`src/rtl/list_pkg.sv`:
```
// Shared types and defaults for list consumers.
// Provides the fold FSM state enum and default element/accumulator widths.
package list_pkg;

  localparam int LIST_WIDTH = 8;
  localparam int LIST_ACC_W = 16;

  typedef enum logic [2:0] {
    ST_IDLE,
    ST_ARM,
    ST_CHECK,
    ST_REQ,
    ST_WAIT,
    ST_DONE
  } list_state_e;

endpackage

```
`src/rtl/list_reader.sv`:
```
// List producer handshake: ARM/CHECK/REQ/WAIT sequencing.
// Ports: clock, reset, ready, list_ack, list_eol in; list_ready, list_req,
// idle, elem_valid (accepted ack strobe), elem_end (end seen in CHECK) out.
module list_reader
  import list_pkg::*;
(
  input  logic clock,
  input  logic reset,
  input  logic ready,
  input  logic list_ack,
  input  logic list_eol,
  output logic list_ready,
  output logic list_req,
  output logic idle,
  output logic elem_valid,
  output logic elem_end
);

  list_state_e state_q;
  list_state_e state_d;

  always_comb begin
    state_d = state_q;
    if (!ready) begin
      state_d = ST_IDLE;
    end else begin
      unique case (state_q)
        ST_IDLE:  state_d = ST_ARM;
        ST_ARM:   state_d = ST_CHECK;
        ST_CHECK: state_d = list_eol ? ST_DONE : ST_REQ;
        ST_REQ:   state_d = ST_WAIT;
        ST_WAIT:  state_d = list_ack ? ST_CHECK : ST_WAIT;
        ST_DONE:  state_d = ST_DONE;
        default:  state_d = ST_IDLE;
      endcase
    end
  end

  always_ff @(posedge clock) begin
    if (reset) begin
      state_q <= ST_IDLE;
    end else begin
      state_q <= state_d;
    end
  end

  // Outputs decode the registered state only, so list_req is a clean
  // one-cycle pulse and eol is looked at only once the producer settled.
  assign idle       = (state_q == ST_IDLE);
  assign list_ready = (state_q != ST_IDLE);
  assign list_req   = (state_q == ST_REQ);
  assign elem_valid = (state_q == ST_WAIT) && list_ack;
  assign elem_end   = (state_q == ST_CHECK) && list_eol;

endmodule

```
`src/rtl/list_fold_sum.sv`:
```
// Folds a producer list into a signed wrapping sum; macro LIST_FOLD_COUNT_EN
// adds count. Ports: clock, reset, ready, list_ack/eol/value in; done, result,
// list_ready, list_req (and count) out.
module list_fold_sum
  import list_pkg::*;
#(
  parameter int WIDTH = LIST_WIDTH,
  parameter int ACC_W = LIST_ACC_W
) (
  input  logic                    clock,
  input  logic                    reset,
  input  logic                    ready,
  output logic                    done,
  output logic signed [ACC_W-1:0] result,
  output logic                    list_ready,
  output logic                    list_req,
  input  logic                    list_ack,
  input  logic                    list_eol,
  input  logic signed [WIDTH-1:0] list_value
`ifdef LIST_FOLD_COUNT_EN
  ,
  output logic [ACC_W-1:0]        count
`endif
);

  logic                    idle;
  logic                    elem_valid;
  logic                    elem_end;
  logic [ACC_W-1:0]        acc_q;
  logic                    done_q;
  logic signed [ACC_W-1:0] ext;

  list_reader u_reader (
    .clock      (clock),
    .reset      (reset),
    .ready      (ready),
    .list_ack   (list_ack),
    .list_eol   (list_eol),
    .list_ready (list_ready),
    .list_req   (list_req),
    .idle       (idle),
    .elem_valid (elem_valid),
    .elem_end   (elem_end)
  );

  assign ext = ACC_W'(list_value);

  // Dropping ready (or sitting idle) throws away any partial sum.
  always_ff @(posedge clock) begin
    if (reset) begin
      acc_q  <= '0;
      done_q <= 1'b0;
    end else if (!ready || idle) begin
      acc_q  <= '0;
      done_q <= 1'b0;
    end else begin
      if (elem_valid) begin
        acc_q <= acc_q + ext;
      end
      if (elem_end) begin
        done_q <= 1'b1;
      end
    end
  end

  assign result = acc_q;
  assign done   = done_q;

`ifdef LIST_FOLD_COUNT_EN
  logic [ACC_W-1:0] cnt_q;

  always_ff @(posedge clock) begin
    if (reset) begin
      cnt_q <= '0;
    end else if (!ready || idle) begin
      cnt_q <= '0;
    end else if (elem_valid) begin
      cnt_q <= cnt_q + 1'b1;
    end
  end

  assign count = cnt_q;
`endif

endmodule
```
`config.mk`:
```
export PLATFORM = asap7
export DESIGN_NAME = list_fold_sum
export DESIGN_NICKNAME = d
export VERILOG_FILES = /design/src/rtl/list_pkg.sv /design/src/rtl/list_reader.sv /design/src/rtl/list_fold_sum.sv
export SDC_FILE = /design/constraint.sdc
export NUM_CORES = 1
export LEC_CHECK = 0
export ABC_CLOCK_PERIOD_IN_PS = 430
export BUFFER_PORTS_ARGS = -buffer_cell BUFx2_ASAP7_75t_R
export CORE_UTILIZATION = 55
export CORNER = BC
export CTS_CLUSTER_DIAMETER = 25
export DETAILED_ROUTE_END_ITERATION = 16
export PLACE_DENSITY = 0.85
export SYNTH_ARGS = -nofsm -noshare
export SYNTH_HDL_FRONTEND = slang
export SYNTH_SLANG_ARGS = --single-unit
```
`constraint.sdc`:
```
# times in ps, capacitances in fF
create_clock -name clock -period 430 [get_ports clock]
set_clock_uncertainty 5 [all_clocks]
set_input_delay 21.5 -clock clock [delete_from_list [all_inputs] [get_ports clock]]
set_output_delay 21.5 -clock clock [all_outputs]
set_load 5 [all_outputs]
```
`asap7_excerpts/config.mk`:
```
# Some lines of asap7/config.mk
# A value set with ?= is a default, which the design's own settings replace.
export DONT_USE_CELLS          = *x1p*_ASAP7* *xp*_ASAP7*
export DONT_USE_CELLS          += SDF* ICG*
export MIN_ROUTING_LAYER       ?= M2
export MIN_CLK_ROUTING_LAYER   ?= M4
export MAX_ROUTING_LAYER       ?= M7
```
`asap7_excerpts/tech.lef`:
```
# Some lines of asap7/lef/asap7_tech_1x_201209.lef
LAYER M2
  TYPE ROUTING ;
  DIRECTION HORIZONTAL ;
  WIDTH 0.018 ;
  PITCH 0.045 0.036 ;
END M2
LAYER M3
  TYPE ROUTING ;
  DIRECTION VERTICAL ;
  PITCH 0.036 ;
  WIDTH 0.018 ;
END M3
LAYER M4
  TYPE ROUTING ;
  DIRECTION HORIZONTAL ;
  PITCH 0.048 ;
  WIDTH 0.024 ;
END M4
LAYER M5
  TYPE ROUTING ;
  DIRECTION VERTICAL ;
  PITCH 0.048 ;
  WIDTH 0.024 ;
END M5
LAYER M6
  TYPE ROUTING ;
  DIRECTION HORIZONTAL ;
  PITCH 0.064 ;
  WIDTH 0.032 ;
END M6
LAYER M7
  TYPE ROUTING ;
  DIRECTION VERTICAL ;
  PITCH 0.064 ;
  WIDTH 0.032 ;
  TYPE ROUTING ;
  DIRECTION VERTICAL ;
END M7
# Some lines of asap7/lef/asap7sc7p5t_28_R_1x_220121a.lef
SITE asap7sc7p5t
  CLASS CORE ;
  SIZE 0.054 BY 0.270 ;
END asap7sc7p5t
```
`asap7_excerpts/setRC.tcl`:
```
# Some lines of asap7/setRC.tcl
# kohm/um and fF/um, for estimates until the routed wires are extracted.
set_layer_rc -layer M2 -resistance 4.62311E-02 -capacitance 1.84542E-01
set_layer_rc -layer M3 -resistance 3.63251E-02 -capacitance 1.53955E-01
set_layer_rc -layer M4 -resistance 2.03083E-02 -capacitance 1.89434E-01
set_layer_rc -layer M5 -resistance 1.93005E-02 -capacitance 1.71593E-01
set_layer_rc -layer M6 -resistance 1.18619E-02 -capacitance 1.76146E-01
set_layer_rc -layer M7 -resistance 1.25311E-02 -capacitance 1.47030E-01
set_wire_rc -signal -resistance 3.23151E-02 -capacitance 1.73323E-01
set_wire_rc -clock -resistance 5.13971E-02 -capacitance 1.44549E-01
```
`asap7_excerpts/cells.lib`:
```
/* Parts of the Liberty data used for synthesis and timing (excerpt, values as in the source).
   Cells: for some kinds of gate, the type with the most total area after synthesis of the first
   run. Some cells of the worst setup path after synthesis of the first run are included. Delay
   tables are given for some arcs of that path. Where several tables fit an arc's edges, the slowest
   sets its delay; tables that set no delay on this path are left out. Further tables are examples,
   with their first few index points only. Units and nominal conditions, the same in each file, are
   given once. Other cells, attributes and tables are omitted. */
/* asap7/lib/NLDM/asap7sc7p5t_AO_RVT_FF_nldm_211120.lib.gz */
library (asap7sc7p5t_AO_RVT_FF_nldm_211120) {
  delay_model : table_lookup;
  capacitive_load_unit (1,ff);
  leakage_power_unit : "1pW";
  time_unit : "1ps";
  voltage_unit : "1V";
  nom_temperature : 0;
  nom_voltage : 0.77;
  operating_conditions (PVT_0P77V_0C) {
    process : 1;
    temperature : 0;
    voltage : 0.77;
  }
  lu_table_template (delay_template_7x7_x1) {
    variable_1 : input_net_transition;
    variable_2 : total_output_net_capacitance;
  }
  cell (AO21x1_ASAP7_75t_R) {
    area : 0.08748;
    leakage_power () {
      value : 82.0151;
    }
    pin (Y) {
      direction : output;
      function : "(A1 * A2) + (B)";
    }
    pin (A1) {
      direction : input;
      capacitance : 0.620008;
    }
    pin (A2) {
      direction : input;
      capacitance : 0.634173;
    }
    pin (B) {
      direction : input;
      capacitance : 0.634463;
    }
  }
  cell (AO32x1_ASAP7_75t_R) {
    area : 0.11664;
    pin (Y) {
      direction : output;
      function : "(A1 * A2 * A3) + (B1 * B2)";
      timing () {
        related_pin : "A2";
        timing_sense : positive_unate;
        timing_type : combinational;
        when : "(A1 * A3 * B1 * !B2)";
        cell_fall (delay_template_7x7_x1) {
          index_1 ("5, 10, 20, 40, 80, 160, 320");
          index_2 ("0.72, 1.44, 2.88, 5.76, 11.52, 23.04, 46.08");
          values ( \
            "20.2424, 22.6815, 26.7646, 33.937, 47.5097, 74.217, 127.483", \
            "21.3967, 23.839, 27.9285, 35.1319, 48.7043, 75.415, 128.674", \
            "23.6934, 26.1286, 30.1894, 37.3923, 50.9531, 77.6618, 130.921", \
            "27.67, 30.1385, 34.2871, 41.5321, 55.1394, 81.8479, 135.121", \
            "33.7768, 36.3974, 40.6755, 48.0436, 61.6876, 88.4024, 141.656", \
            "43.0554, 45.8891, 50.3914, 57.974, 71.7443, 98.5528, 151.879", \
            "57.7046, 60.8854, 65.8004, 73.7967, 87.7961, 114.636, 167.954" \
          );
        }
      }
    }
    pin (A1) {
      direction : input;
      capacitance : 0.555933;
    }
    pin (A2) {
      direction : input;
      capacitance : 0.469737;
    }
    pin (A3) {
      direction : input;
      capacitance : 0.517448;
    }
    pin (B1) {
      direction : input;
      capacitance : 0.485909;
    }
    pin (B2) {
      direction : input;
      capacitance : 0.443089;
    }
  }
}
/* asap7/lib/NLDM/asap7sc7p5t_OA_RVT_FF_nldm_211120.lib.gz */
library (asap7sc7p5t_OA_RVT_FF_nldm_211120) {
  lu_table_template (delay_template_7x7_x1) {
    variable_1 : input_net_transition;
    variable_2 : total_output_net_capacitance;
  }
  cell (OA21x2_ASAP7_75t_R) {
    area : 0.10206;
    pin (Y) {
      direction : output;
      function : "(A1 * B) + (A2 * B)";
      timing () {
        related_pin : "A2";
        timing_sense : positive_unate;
        timing_type : combinational;
        cell_rise (delay_template_7x7_x1) {
          index_1 ("5, 10, 20, 40, 80, 160, 320");
          index_2 ("1.44, 2.88, 5.76, 11.52, 23.04, 46.08, 92.16");
          values ( \
            "15.2143, 17.7537, 22.1247, 30.0631, 45.4002, 75.8248, 136.576", \
            "16.5926, 19.1316, 23.4977, 31.4478, 46.7988, 77.2226, 137.975", \
            "19.3188, 21.8512, 26.2193, 34.1652, 49.5141, 79.9477, 140.704", \
            "23.0486, 25.6471, 30.0836, 38.1596, 53.4996, 83.9296, 144.691", \
            "27.9889, 30.6304, 35.08, 43.1209, 58.5988, 89.0958, 149.844", \
            "34.1235, 36.9987, 41.5767, 49.6588, 64.9275, 95.4723, 156.282", \
            "41.4966, 44.7201, 49.645, 57.9895, 73.3779, 103.632, 164.604" \
          );
        }
      }
    }
    pin (A1) {
      direction : input;
      capacitance : 0.618357;
    }
    pin (A2) {
      direction : input;
      capacitance : 0.64849;
    }
    pin (B) {
      direction : input;
      capacitance : 0.636321;
    }
  }
}
/* asap7/lib/NLDM/asap7sc7p5t_SIMPLE_RVT_FF_nldm_211120.lib.gz */
library (asap7sc7p5t_SIMPLE_RVT_FF_nldm_250407) {
  lu_table_template (delay_template_7x7) {
    variable_1 : input_net_transition;
    variable_2 : total_output_net_capacitance;
  }
  cell (AND2x2_ASAP7_75t_R) {
    area : 0.08748;
    pin (Y) {
      direction : output;
      function : "(A * B)";
      timing () {
        related_pin : "A";
        timing_sense : positive_unate;
        timing_type : combinational;
        cell_fall (delay_template_7x7) {
          index_1 ("5, 10, 20, 40, 80, 160, 320");
          index_2 ("1.44, 2.88, 5.76, 11.52, 23.04, 46.08, 92.16");
          values ( \
            "14.7889, 17.0451, 20.8803, 27.86, 41.3652, 68.1907, 121.715", \
            "16.4898, 18.7461, 22.5859, 29.5735, 43.0813, 69.8785, 123.438", \
            "19.8157, 22.0731, 25.917, 32.9184, 46.4411, 73.2667, 126.787", \
            "25.0816, 27.4386, 31.3662, 38.4146, 51.9648, 78.7589, 132.277", \
            "32.54, 35.0937, 39.1746, 46.3279, 59.9448, 86.7175, 140.217", \
            "43.3031, 46.1448, 50.5439, 57.8752, 71.442, 98.2539, 151.8", \
            "59.4116, 62.6412, 67.507, 75.2738, 89.032, 115.719, 169.205" \
          );
        }
      }
    }
    pin (A) {
      direction : input;
      capacitance : 0.565527;
    }
    pin (B) {
      direction : input;
      capacitance : 0.577011;
    }
  }
  cell (AND3x1_ASAP7_75t_R) {
    area : 0.08748;
    cell_leakage_power : 64.4823;
    leakage_power () {
      value : 64.4823;
    }
    pin (Y) {
      direction : output;
      function : "(A * B * C)";
    }
    pin (A) {
      direction : input;
      capacitance : 0.653322;
    }
    pin (B) {
      direction : input;
      capacitance : 0.612447;
    }
    pin (C) {
      direction : input;
      capacitance : 0.645417;
    }
  }
  cell (XNOR2x2_ASAP7_75t_R) {
    area : 0.16038;
    cell_leakage_power : 154.365;
    leakage_power () {
      value : 154.365;
    }
    pin (Y) {
      direction : output;
      function : "(A * B) + (!A * !B)";
    }
    pin (A) {
      direction : input;
      capacitance : 1.08224;
    }
    pin (B) {
      direction : input;
      capacitance : 1.01434;
    }
  }
}
/* asap7/lib/NLDM/asap7sc7p5t_SEQ_RVT_FF_nldm_220123.lib */
library (asap7sc7p5t_SEQ_RVT_FF_nldm_220123) {
  power_lut_template (passive_power_template_7x1) {
    variable_1 : input_transition_time;
  }
  cell (DFFHQNx1_ASAP7_75t_R) {
    area : 0.2916;
    leakage_power () {
      value : 150.698;
    }
    pin (QN) {
      direction : output;
      function : "IQN";
    }
    pin (CLK) {
      direction : input;
      capacitance : 0.52201;
      internal_power () {
        when : "(!D * !QN)";
        fall_power (passive_power_template_7x1) {
          index_1 ("5, 10, 20");
          values ( \
            "0.729938, 0.724046, 0.718802" \
          );
        }
      }
    }
    pin (D) {
      direction : input;
      capacitance : 0.62135;
    }
    ff (IQN,IQNN) {
      clocked_on : "CLK";
      next_state : "!D";
    }
  }
}
```
-- Word level (Yosys, flattened, before mapping)
Index checks and enable logic that the tools add are counted.
- flip-flop bits (word level): 20
- latch bits: 0
- memory bits (writable): 0
- memory bits (read-only): 0
- input bits: 13
- output and inout port bits: 19
- logic and storage cells: 21
- memories kept: 0
- $add $sub $neg: 1
- multipliers: 0
- div/mod/pow operators: 0
- magnitude comparators: 0
- equality and inequality tests: 5
- shift-type cells: 0
- muxes and demuxes: 3
- bitwise operators: 1
- reduce and logical (&&, ||, !) cells: 8
- operator list (cell ; count):
    3-bit one-hot mux with 6 select lines ; 1
    16-bit adder ; 1
    3-bit by 2-bit equality test with 1-bit output, second input constant ; 2
    3-bit equality test, second input constant ; 2
    3-bit 2-to-1 mux ; 2
    2-bit OR reduction ; 2
    3-bit by 1-bit equality test with 1-bit output, second input constant ; 1
    3-bit logical NOT ; 1
    3-bit nonzero test ; 1
    1-bit logical AND ; 2
    1-bit logical NOT ; 1
    1-bit logical OR ; 1
    1-bit NOT ; 1

-- Longest topological paths before layout
Gate-level depths: netlist of the first run.
- depth in word-level cells: 3
- mapped depth: 10
- gate-level depth less buffers: 10

-- By module
Synthesis of the first run repeated with hierarchy kept, for this count alone.
- cells, all modules: 242
- area, all modules: 28.460 um^2
- modules (own cells, without submodules) (module ; instances ; cells each ; area an instance (um^2)):
    list_fold_sum ; 1 ; 218 ; 25.748
    list_reader ; 1 ; 24 ; 2.712

-- Least setup slack after synthesis of the first run
OpenSTA, ideal clock, no wires.
- path type: register to register
- start: register acc_q[0] (netlist: result[0])
- end: register acc_q[14] (netlist: result[14])
- arrival time: 227.4 ps
- slack: 182.5 ps
- stages on the path, launching flop included: 11
- path buffers: 0
- cells stage by stage: DFFHQNx1 -> INVx2 -> AND2x2 -> FAx1 -> INVx1 -> MAJx2 -> AO211x2 -> AO32x1 -> OR3x1 -> AOI21x1 -> OA21x2
- word-level cells in the longest chain between the ends: 1
- RTL lines (item ; line ; text):
    from (decl) ; list_fold_sum.sv:29 ; logic [ACC_W-1:0] acc_q;
    from (signal assigned) ; list_fold_sum.sv:58 ; acc_q <= acc_q + ext;
    16-bit adder ; list_fold_sum.sv:58 ;
No other way between the ends.
A chain may end at the register's enable or synchronous reset.

-- Worst setup path after layout of the first run
- start: register u_reader.state_q[2]
- end: register acc_q[9] (netlist: result[9])
- word-level cells in the longest chain between the ends: 3
- elaborated cells between the ends (all ways): 5
- RTL lines (item ; line ; text):
    from (decl) ; list_reader.sv:19 ; list_state_e state_q;
    from (signal assigned) ; list_reader.sv:43 ; state_q <= state_d;
    3-bit logical NOT ; list_reader.sv:49 ; assign idle = (state_q == ST_IDLE);
    1-bit logical OR ; list_fold_sum.sv:53 ; end else if (!ready || idle) begin
    2-bit OR reduction (no source line) ; -- ;
Parallel ways exist; a longest one is shown, timed or not.

-- The excerpt's cells in the synthesized netlist of the first run
- instances and area (cell type ; count ; area (um^2)):
    DFFHQNx1 ; 20 ; 5.832
    AND3x1 ; 21 ; 1.837
    XNOR2x2 ; 9 ; 1.443
    AND2x2 ; 15 ; 1.312
    AO21x1 ; 14 ; 1.225
    OA21x2 ; 10 ; 1.021
    AO32x1 ; 4 ; 0.467
    other types (31) ; 140 ; 14.201
    total ; 233 ; 27.338

-- Worst setup path after synthesis of the first run, arc by arc
OpenSTA, ideal clock, no wires.
- path type: register to register
- launch clock arrival: 0.0 ps
- arc by arc (cell type ; arc ; edges ; slew at the input (ps) ; load capacitance (fF) ; cell delay (ps)):
    DFFHQNx1 ; CLK->QN ; rise->rise ; 0.0 ; 1.97 ; 37.6
    INVx2 ; A->Y ; rise->fall ; 20.5 ; 6.80 ; 15.5
    AND2x2 ; A->Y ; fall->fall ; 20.5 ; 1.65 ; 20.3
    FAx1 ; CI->CON ; fall->rise ; 8.0 ; 1.70 ; 19.6
    INVx1 ; A->Y ; rise->fall ; 36.5 ; 1.08 ; 10.8
    MAJx2 ; C->Y ; fall->fall ; 13.3 ; 2.04 ; 22.7
    AO211x2 ; A2->Y ; fall->fall ; 10.6 ; 2.77 ; 20.6
    AO32x1 ; A2->Y ; fall->fall ; 11.1 ; 3.42 ; 29.5
    OR3x1 ; C->Y ; fall->fall ; 21.3 ; 1.84 ; 26.3
    AOI21x1 ; A1->Y ; fall->rise ; 14.1 ; 0.65 ; 8.4
    OA21x2 ; A2->Y ; rise->rise ; 13.8 ; 0.62 ; 16.2
- arrival time: 227.4 ps
- data required time: 409.9 ps
- slack: 182.5 ps

==> summary by stage, run 1 <==
Global route
The via count of the first global-routing pass is 1995. The total overflow left after global routing is 0. Across every metal layer, demand over resource in global routing totals 0.08086. The wire length of the first global-routing pass is approximately 840 um. Entering global routing, the biggest net connects 24 pins.

Floorplan
The initial core utilization is 0.5769. In this run the vertical extent of the chip is just over 9 um. Row generation in the floorplan step produced 25 rows. The area of the die is 81.90 sq um.

The die extent in x is slightly above 9 um. The floorplan step defined a core boundary enclosing about 47 sq um. The I/O pin count is 32.

Cells and area
The final instance area is approximately 30 sq um. The number of nets at the end of the flow is approximately 270. The commonest non-fill, non-tap cell in the layout is BUFx2_ASAP7_75t_R. The number of antenna diodes in the final layout is 0. The count of cells in the finished layout, fillers not included, comes to around 310. The top cell types in the final layout, fill and taps aside, are BUFx2_ASAP7_75t_R, INVx1_ASAP7_75t_R, AND3x1_ASAP7_75t_R, DFFHQNx1_ASAP7_75t_R, AND2x2_ASAP7_75t_R. The filler cells instantiated in the layout total roughly 270. Relative to the synthesized area, the layout overhead comes to 10.56%. In the final layout, the share of cells above drive strength 1 is 0.4102.

Detailed routing
After detailed routing, the average wire length per cell comes to approximately 1.7 um. The detailed-route via count is 2160. Dividing the detail-routed via count by the number of cells gives ~7. In the final routing, the length of wire on M2 measures between 150 and 200 um. The detailed router finished its first iteration with 65 violations. The total routed wirelength is 509 um.

The final antenna-violating net count is 0. For this run, design rule violations remaining after detail routing come to 0. Wire segments on M4 add up to roughly 48 um in the final route. The first-pass iteration count of the detailed router is 4. Summed over all nets, wire length on M3 after detailed routing comes to around 260 um.

Synthesis
Synthesis produced a netlist whose cell count is around 230. The number of nets produced by synthesis is approximately 250. The share of the synthesized netlist area taken by xor and xnor gates is 0.1013. In this run the cell area of the synthesized design comes to roughly 27 sq um. The most instantiated flip-flop cell in the synthesis netlist is DFFHQNx1_ASAP7_75t_R. The post-synthesis compound-gate area fraction was 0.2816. By area the synthesized netlist is led by DFFHQNx1_ASAP7_75t_R, AND3x1_ASAP7_75t_R, XNOR2x2_ASAP7_75t_R. The number of warnings issued by yosys is 1. Of the total synthesized cell area, the portion taken by AND, OR, NAND and NOR gates is 0.2789.

The share of the Yosys chip area taken by registers is 0.2133. The netlist uses 38 different library cells. Of the total synthesized cell area, the portion taken by full adders, half adders and majority gates is 0.02187. The library cell with the largest summed area after synthesis is DFFHQNx1_ASAP7_75t_R. The number of storage elements in the synthesis netlist is 20. Of the post-synthesis cell area, the dominant cell type holds 0.2133. The async set or reset register ratio after synthesis is 0.

Dividing the synthesized area by the synthesized cell count gives 0.1173 sq um. The largest family of logic cells by synthesized area is compound AO/OA/AOI/OAI gates.

Clock tree
The clock reaches the later pin of the worst-skew pair after ~36 ps. The post-CTS setup repair buffer count is 0. CTS built an H-tree with a depth of 1.

TritonCTS created 3 clock buffers. For this design, the sink count on the clock tree is 20. TritonCTS built the clock tree. In this run the clock root is driven by a BUFx2_ASAP7_75t_R.

The clock transition at the register clock pins on the worst setup and hold paths after CTS is approximately 27 ps. The maximum buffer depth of the clock tree is 2.

Pwr
In this run the static leakage power is just over 20 nW. The power density over cell area is 4432 mW/mm^2. The maximum ir drop on the vdd rail is ~1.0 mV. After layout, the design draws a total of approximately 0.13 mW.

Timing
Dividing the final minimum period by the clock period gives 0.5797. Setup repair after global routing left no endpoint under its margin. Hold timing on the final database bottoms out at a slack of slightly below 6 ps. Headroom to the max-slew limit came out at 0.5480. The actual slew at the worst max-slew pin is 144.6 ps. The total count of max-transition violations in the final report is 0.

The shortest period the worst path allows is 249.3 ps. The maximum achievable frequency is 4.012 GHz. Setup violations remaining at the end of the flow were counted as 0. Setup total negative slack on the finished layout was measured at 0 ps. The number of hold violations in the final report is 0.

Worst setup path
The worst-path maximum fanout is 23. The nature of the critical path endpoint is a register. The gate family responsible for the most delay along the worst path is simple AND/OR/NAND/NOR gates. In this design, the stage delay of the slowest critical-path cell is about 78 ps. The data required time of the critical path is 454 ps.

The arrival time of the worst setup path is roughly 270 ps. The kind of start point of the critical path is a register. The slowest stage of the critical path belongs to the cell AND4x1_ASAP7_75t_R. The critical path class is reg2reg. The critical path goes through INVx1, AND4x1, AND3x1, AO32x1, XNOR2x1, AND2x2. The number of buffers and inverters on the critical path is 1.

Worst hold path
In this run the worst hold path is classified as in2reg.

Placed design
After legalization and detailed placement, the total HPWL measured a little under 400 um. The count of buffers from port buffering is 31. The final weighted congestion in routability-driven placement is between 0.5 and 0.6. In this run the cell area measured after placement is roughly 30 sq um. Once placement completed, the tool counted placed cells totaling 300.

Run status
The run finished with clean final reports.

Job
The reported max-cap violation count is 0.
worst min-delay path, delay by kind of cell:
| kind | cells | cell delay [ps] |
|---|---|---|
| compound gates | 1 | 14 |
| buf+inv | 1 | 12 |
| simple gates | 1 | 13 |
power by group:
group / leakage, nW / switching (mW) / internal (mW)
logic: 17.0 / 0.0129 / 0.0113
clock network: 0.217 / 0.0238 / 0.0151
registers: 3.30 / 0.000706 / 0.0701
kinds of logic after synthesis:
logic type | Yosys count
adder cells (fa/ha/maj) | 4
AO/OA/AOI/OAI | 65
buffers and inverters | 45
flip-flops | 20
AND/OR/NAND/NOR | 82
XOR/XNOR | 17
synthesized netlist by cell type, types with 3 or more instances:
cell type             count
DFFHQNx1_ASAP7_75t_R     20
INVx2_ASAP7_75t_R         6
AND2x2_ASAP7_75t_R       15
OA21x2_ASAP7_75t_R       10
OR2x2_ASAP7_75t_R         3
AND3x1_ASAP7_75t_R       21
AO21x1_ASAP7_75t_R       14
NAND2x1_ASAP7_75t_R      10
MAJx2_ASAP7_75t_R         3
XNOR2x1_ASAP7_75t_R       3
AO211x2_ASAP7_75t_R       3
XNOR2x2_ASAP7_75t_R       9
OR3x1_ASAP7_75t_R         7
OAI21x1_ASAP7_75t_R       9
INVx1_ASAP7_75t_R        24
OR4x1_ASAP7_75t_R         3
AOI21x1_ASAP7_75t_R      10
OA211x2_ASAP7_75t_R       8
NOR2x1_ASAP7_75t_R        7
AO32x1_ASAP7_75t_R        4
XOR2x2_ASAP7_75t_R        5
AND4x1_ASAP7_75t_R        8
AOI211x1_ASAP7_75t_R      3
BUFx2_ASAP7_75t_R        10
per-layer routing:
layer | vias to the layer above | global-route usage | part of all wire
M1 | 855 | - | -
M2 | 1171 | 0.1692 | 0.36
M3 | 113 | 0.1726 | 0.52
M4 | 21 | 0.03309 | 0.094
M5 | 0 | 0.01569 | 0.022
M6 | 0 | 0 | 0
M7 | - | 0 | 0
layout make-up:
cell class | count | area [sq um] | share of cell area
clock buffers | 4 | 0.3353 | 0.01110
inverters | 31 | 1.502 | 0.04969
multi-input cells | 168 | 18.69 | 0.6184
flip-flops and latches | 20 | 5.832 | 0.1930
well taps | 50 | 1.458 | 0.04824
repair buffers | 33 | 2.406 | 0.07959
stage by stage:
stage                 util  setup WS, ps
finish              0.6378         180.7
global route        0.6378         175.9
CTS                 0.6378         183.7
detailed placement  0.6277         183.0
global placement    0.6277         187.7
floorplan                -         182.5
state kept, by name (all words and copies together), names as in the netlist:
signal            cells
result               16
u_reader.state_q      3
done                  1
final timing paths:
check | start | end | slack (ps) | cells after the start
setup / recovery | u_reader.state_q[2] | result[9] | 181 | 6
hold / removal | list_eol | done | 6 | 3
setup reg to reg | u_reader.state_q[2] | result[9] | 181 | 6
hold reg to reg | u_reader.state_q[0] | u_reader.state_q[2] | 45 | 1
timing repair:
item / in CTS / in global routing
hold endpoints to repair: 1 / 0
hold buffers: 2 / 0
resized for setup: 0 / 0
(Power assumes the default switching activity.)
==> run 2: changes to the inputs <==
Settings changed: ABC_AREA set to 1, ABC_CLOCK_PERIOD_IN_PS 430 to 225, CORE_UTILIZATION 55 to 53.
Clock period 430 ps to 225 ps, I/O delays scaled along.
==> summary by stage, run 2 <==
Synthesis
The library cell with the largest summed area after synthesis is DFFHQNx1_ASAP7_75t_R. The fraction of the yosys area taken by sequential cells is 0.1972 (-0.01609). The number of storage elements in the synthesis netlist is 20 (unchanged). The leading cell type by number of instances after synthesis is INVx1_ASAP7_75t_R.

The number of cells produced by synthesis came to 257 (+10%). The netlist area before placement was 29.57 sq um (+8.2%). After synthesis, the most frequently instantiated cells are INVx1_ASAP7_75t_R, AOI21x1_ASAP7_75t_R, NAND2x1_ASAP7_75t_R, DFFHQNx1_ASAP7_75t_R, OA21x2_ASAP7_75t_R. The portion of synthesized cell area occupied by the leading cell type is 0.1972 (-0.01609). The async set or reset register ratio after synthesis is 0 (unchanged). The synthesized area per cell is 0.1151 sq um (-1.9%).

The number of nets produced by synthesis is 271 (+9.7%). The most instantiated flip-flop cell in the synthesis netlist is DFFHQNx1_ASAP7_75t_R. The distinct cell type count after synthesis is 30 (-21%). After synthesis, the cell types taking the most area are DFFHQNx1_ASAP7_75t_R, AOI21x1_ASAP7_75t_R, NAND2x1_ASAP7_75t_R. The number of warnings issued by yosys is 1 (unchanged).

Detailed routing
The average wire per cell in the routed design is 1.474 um (-11%). The M4 wire length was 42 um (-13%). The detailed-route via count came to 2083 (-3.6%). The vias per cell was 5.986 (-15%).

The M3 wire length is 258 um (-1.9%). The number of remaining DRC errors is 0 (unchanged). The first-pass iteration count of the detailed router came to 2 (-2). The detailed router's first-iteration violation count is 16 (-75%). The final antenna-violating net count was 0 (unchanged).

The total routed wire length on the M2 layer is 191 um (+3.2%). The total routed wirelength is 513 um (+0.79%).

Worst setup path
The internal reg-to-reg setup slack is 29 ps (-152 ps). The gate family responsible for the most delay along the worst path is buffers and inverters. The nature of the critical path endpoint is a register.

The count of buffering cells on the critical path with inverters included is 4 (+3). The worst reg-to-reg path cell count is 11 (+5). Walking the worst path, the cells encountered are INVx2, NAND2x1, INVx1, FAx1, BUFx3, NOR3x1, OAI21x1, OAI21x1, INVx1, NAND2x1, AOI21x1. In this run the critical register-to-register path is captured at result[10]. The kind of start point of the critical path is a register.

The slowest cell on the critical path is DFFHQNx1_ASAP7_75t_R. The worst register-to-register path begins at result[0]. The arrival time of the worst setup path is 219 ps (-54 ps). The critical path class is reg2reg. The worst-path maximum fanout was 4 (-83%). The data required time of the critical path is 248 ps (-206 ps). The highest cell delay on the worst timing path is 43 ps (-35 ps).

Pwr
The maximum ir drop on the vdd rail was 1.995 mV (+94%). The share of total power in sequential cells came to 0.504 (-0.025). The power density over cell area is 7973 mW/mm^2 (+80%). The switching power of the nets is 0.08714 mW (+130%). The internal power came to 0.1805 mW (+87%). The switching share of power came to 0.3255 (+0.04594).

The fraction of power consumed by the clock network is 0.259 (-0.032). The standby leakage power is 23.16 nW (+13%). The power share of the combinational group is 0.237 (+0.056).

Cells and area
The flip-flop count of the largest register, all copies and words added was 16 (unchanged). The ratio of cells with drive above 1 in the final layout is 0.3810 (-0.02920). The area growth from synthesis to layout is 13.56%. The number of nets at the end of the flow is 309 (+14%). The top cell types in the final layout, fill and taps aside, are INVx1_ASAP7_75t_R, BUFx2_ASAP7_75t_R, AOI21x1_ASAP7_75t_R, NAND2x1_ASAP7_75t_R, DFFHQNx1_ASAP7_75t_R. The number of diodes added for antenna fixing is 0 (unchanged).

The number of fillers in the final layout is 292 (+6.6%). The commonest non-fill, non-tap cell in the layout is INVx1_ASAP7_75t_R.

Timing
The total count of max-transition violations in the final report is 0 (unchanged). The final cycle utilization of the critical path came to 0.8722 (+0.2925). The actual slew at the worst max-slew pin is 55.25 ps (-89.38 ps). The maximum achievable frequency is 5.096 GHz (+27%). The worst max-slew margin expressed relative to the limit is 0.8273 (+0.2793). The setup TNS came to 0 ps (unchanged). The worst-case hold slack was 3.672 ps (-2.276 ps). The number of hold violations in the final report came to 0 (unchanged).

The number of endpoints failing setup at the final stage was 0 (unchanged). Setup repair after global routing left no endpoint under its margin. The shortest period the worst path allows came to 196.2 ps (-53.03 ps).

Clock tree
The post-CTS setup repair buffer count is 0 (unchanged). The CTS tree is done. The number of buffers inserted during clock tree synthesis is 3 (unchanged).

The CTS H-tree depth is 1 (unchanged). The TritonCTS sink count is 20 (unchanged). The clock transition at the register clock pins on the worst setup and hold paths after CTS is 31 ps (+4 ps).

The maximum buffer depth of the clock tree is 2 (unchanged). The cell chosen for the clock root is BUFx2_ASAP7_75t_R. The clock latency reported for the late side of the worst-skew pair was 37 ps (+2 ps). The number of gates given a new drive strength after cts is 0 (unchanged).

Run status
The flow ran to the end, and the final reports show no timing, DRC or antenna violations.

Worst hold path
The path type of the worst min-delay path is in2reg. The worst hold path terminates at result[0]. The hold path depth is 4 (+1). The startpoint identified for the worst hold timing path is list_value[0].

Floorplan
The area of the placeable core is 53.93 sq um (+14%). The die extent in x is 9.469 um (+4.6%). The I/O pin count is 32 (unchanged). The initial core utilization is 0.5483 (-0.02866). The cell row count came to 27 (+8.0%). The area of the die was 89.66 sq um (+9.5%). The height of the die came to 9.469 um (+4.6%).

Global route
The wire length of the first global-routing pass is 858 um (+2.3%). The total grt overflow came to 0 (unchanged). The via count of the first global-routing pass came to 2023 (+1.4%). The global router's overall resource usage is 0.07469 (-0.006170). The pin count of the biggest net entering global routing came to 21 (-13%).

Placed design
The count of buffers from port buffering is 31 (unchanged). The final weighted congestion in routability-driven placement came to 0.5387 (+6.2%). The HPWL after detailed placement is 420.8 um (+8.3%).

Job
The reported max-cap violation count was 0 (unchanged).
[run 2: changes by cell type in the layout (fill, tap and decap cells not counted), sizes merged, moves of 12 or more]
cell and change:
INV +24, NAND2 +27, AOI21 +18, NOR2 +13
AND2 -12, XOR2 +12, AND3 -17
[run 2: repair_timing]
action / 4_1_cts / 5_1_grt
hold buffers: 3 / 0
setup endpoints to repair: 0 / 0
hold endpoints to repair: 3 / 0
[run 2: worst min-delay path: cells and delay by family]
family | cells | cell delay (ps)
simple gates | 1 | 10
compound gates | 1 | 14
buf+inv | 2 | 24
[run 2: worst max-delay path by stage]
stage / start / to / depth (start not counted)
after floorplan: result[0] / result[6] / 9
after global placement: result[0] / result[6] / 9
after detailed placement: result[0] / result[6] / 9
after CTS: result[0] / result[10] / 11
after global routing: result[0] / result[10] / 11
final: result[0] / result[10] / 11
[run 2: power groups by stage]
stage	combinational, mW	clock (mW)	sequential, mW
finish	0.0634	0.0695	0.135
floorplan	0.0529	0	0.140
detailed placement	0.0621	0	0.140
global placement	0.0614	0	0.140
CTS	0.0634	0.0708	0.135
global route	0.0657	0.0739	0.135
[run 2: kinds of logic (layout without fill, tap and decap cells)]
| family | Yosys count | count (layout) | synth area share |
|---|---|---|---|
| compound gates | 78 | 78 | 0.2860 |
| fa+ha+maj | 1 | 1 | 0.006903 |
| xor+xnor | 24 | 24 | 0.1336 |
| simple gates | 74 | 74 | 0.2638 |
| flops | 20 | 20 | 0.1972 |
| buf+inv | 60 | 97 | 0.1124 |
[run 2: cell type report]
cell class / count / area, sq um / share of cell area
Tap cell: 54 / 1.575 / 0.04690
Inverter: 54 / 2.552 / 0.07599
Clock buffer: 3 / 0.2187 / 0.006513
Sequential cell: 20 / 5.832 / 0.1737
Multi-Input combinational cell: 177 / 20.41 / 0.6079
Timing Repair Buffer: 39 / 2.916 / 0.08684
Clock inverter: 1 / 0.07290 / 0.002171
[run 2: per-stage QoR]
| step | area, sq um | setup WS [ps] | power, mW | util | cells |
|---|---|---|---|---|---|
| 6_report | 33.58 | 28.76 | 0.2677 | 0.6226 | 348 |
| 5_1_grt | 33.58 | 18.76 | 0.2747 | 0.6226 | 348 |
| 4_1_cts | 33.58 | 28.44 | 0.2691 | 0.6226 | 348 |
| 3_5_place_dp | 33.07 | 27.18 | 0.2024 | 0.6131 | 341 |
| 3_3_place_gp | 33.07 | 30.58 | 0.2017 | 0.6131 | 341 |
| 2_1_floorplan | 29.57 | 12.46 | 0.1930 | - | 257 |
[run 2: per-layer routing]
layer / part of all wire / GRT usage
M6: 0 / 0
M7: 0 / 0
M2: 0.37 / 0.1567
M4: 0.082 / 0.02174
M5: 0.039 / 0.02852
M3: 0.50 / 0.1548
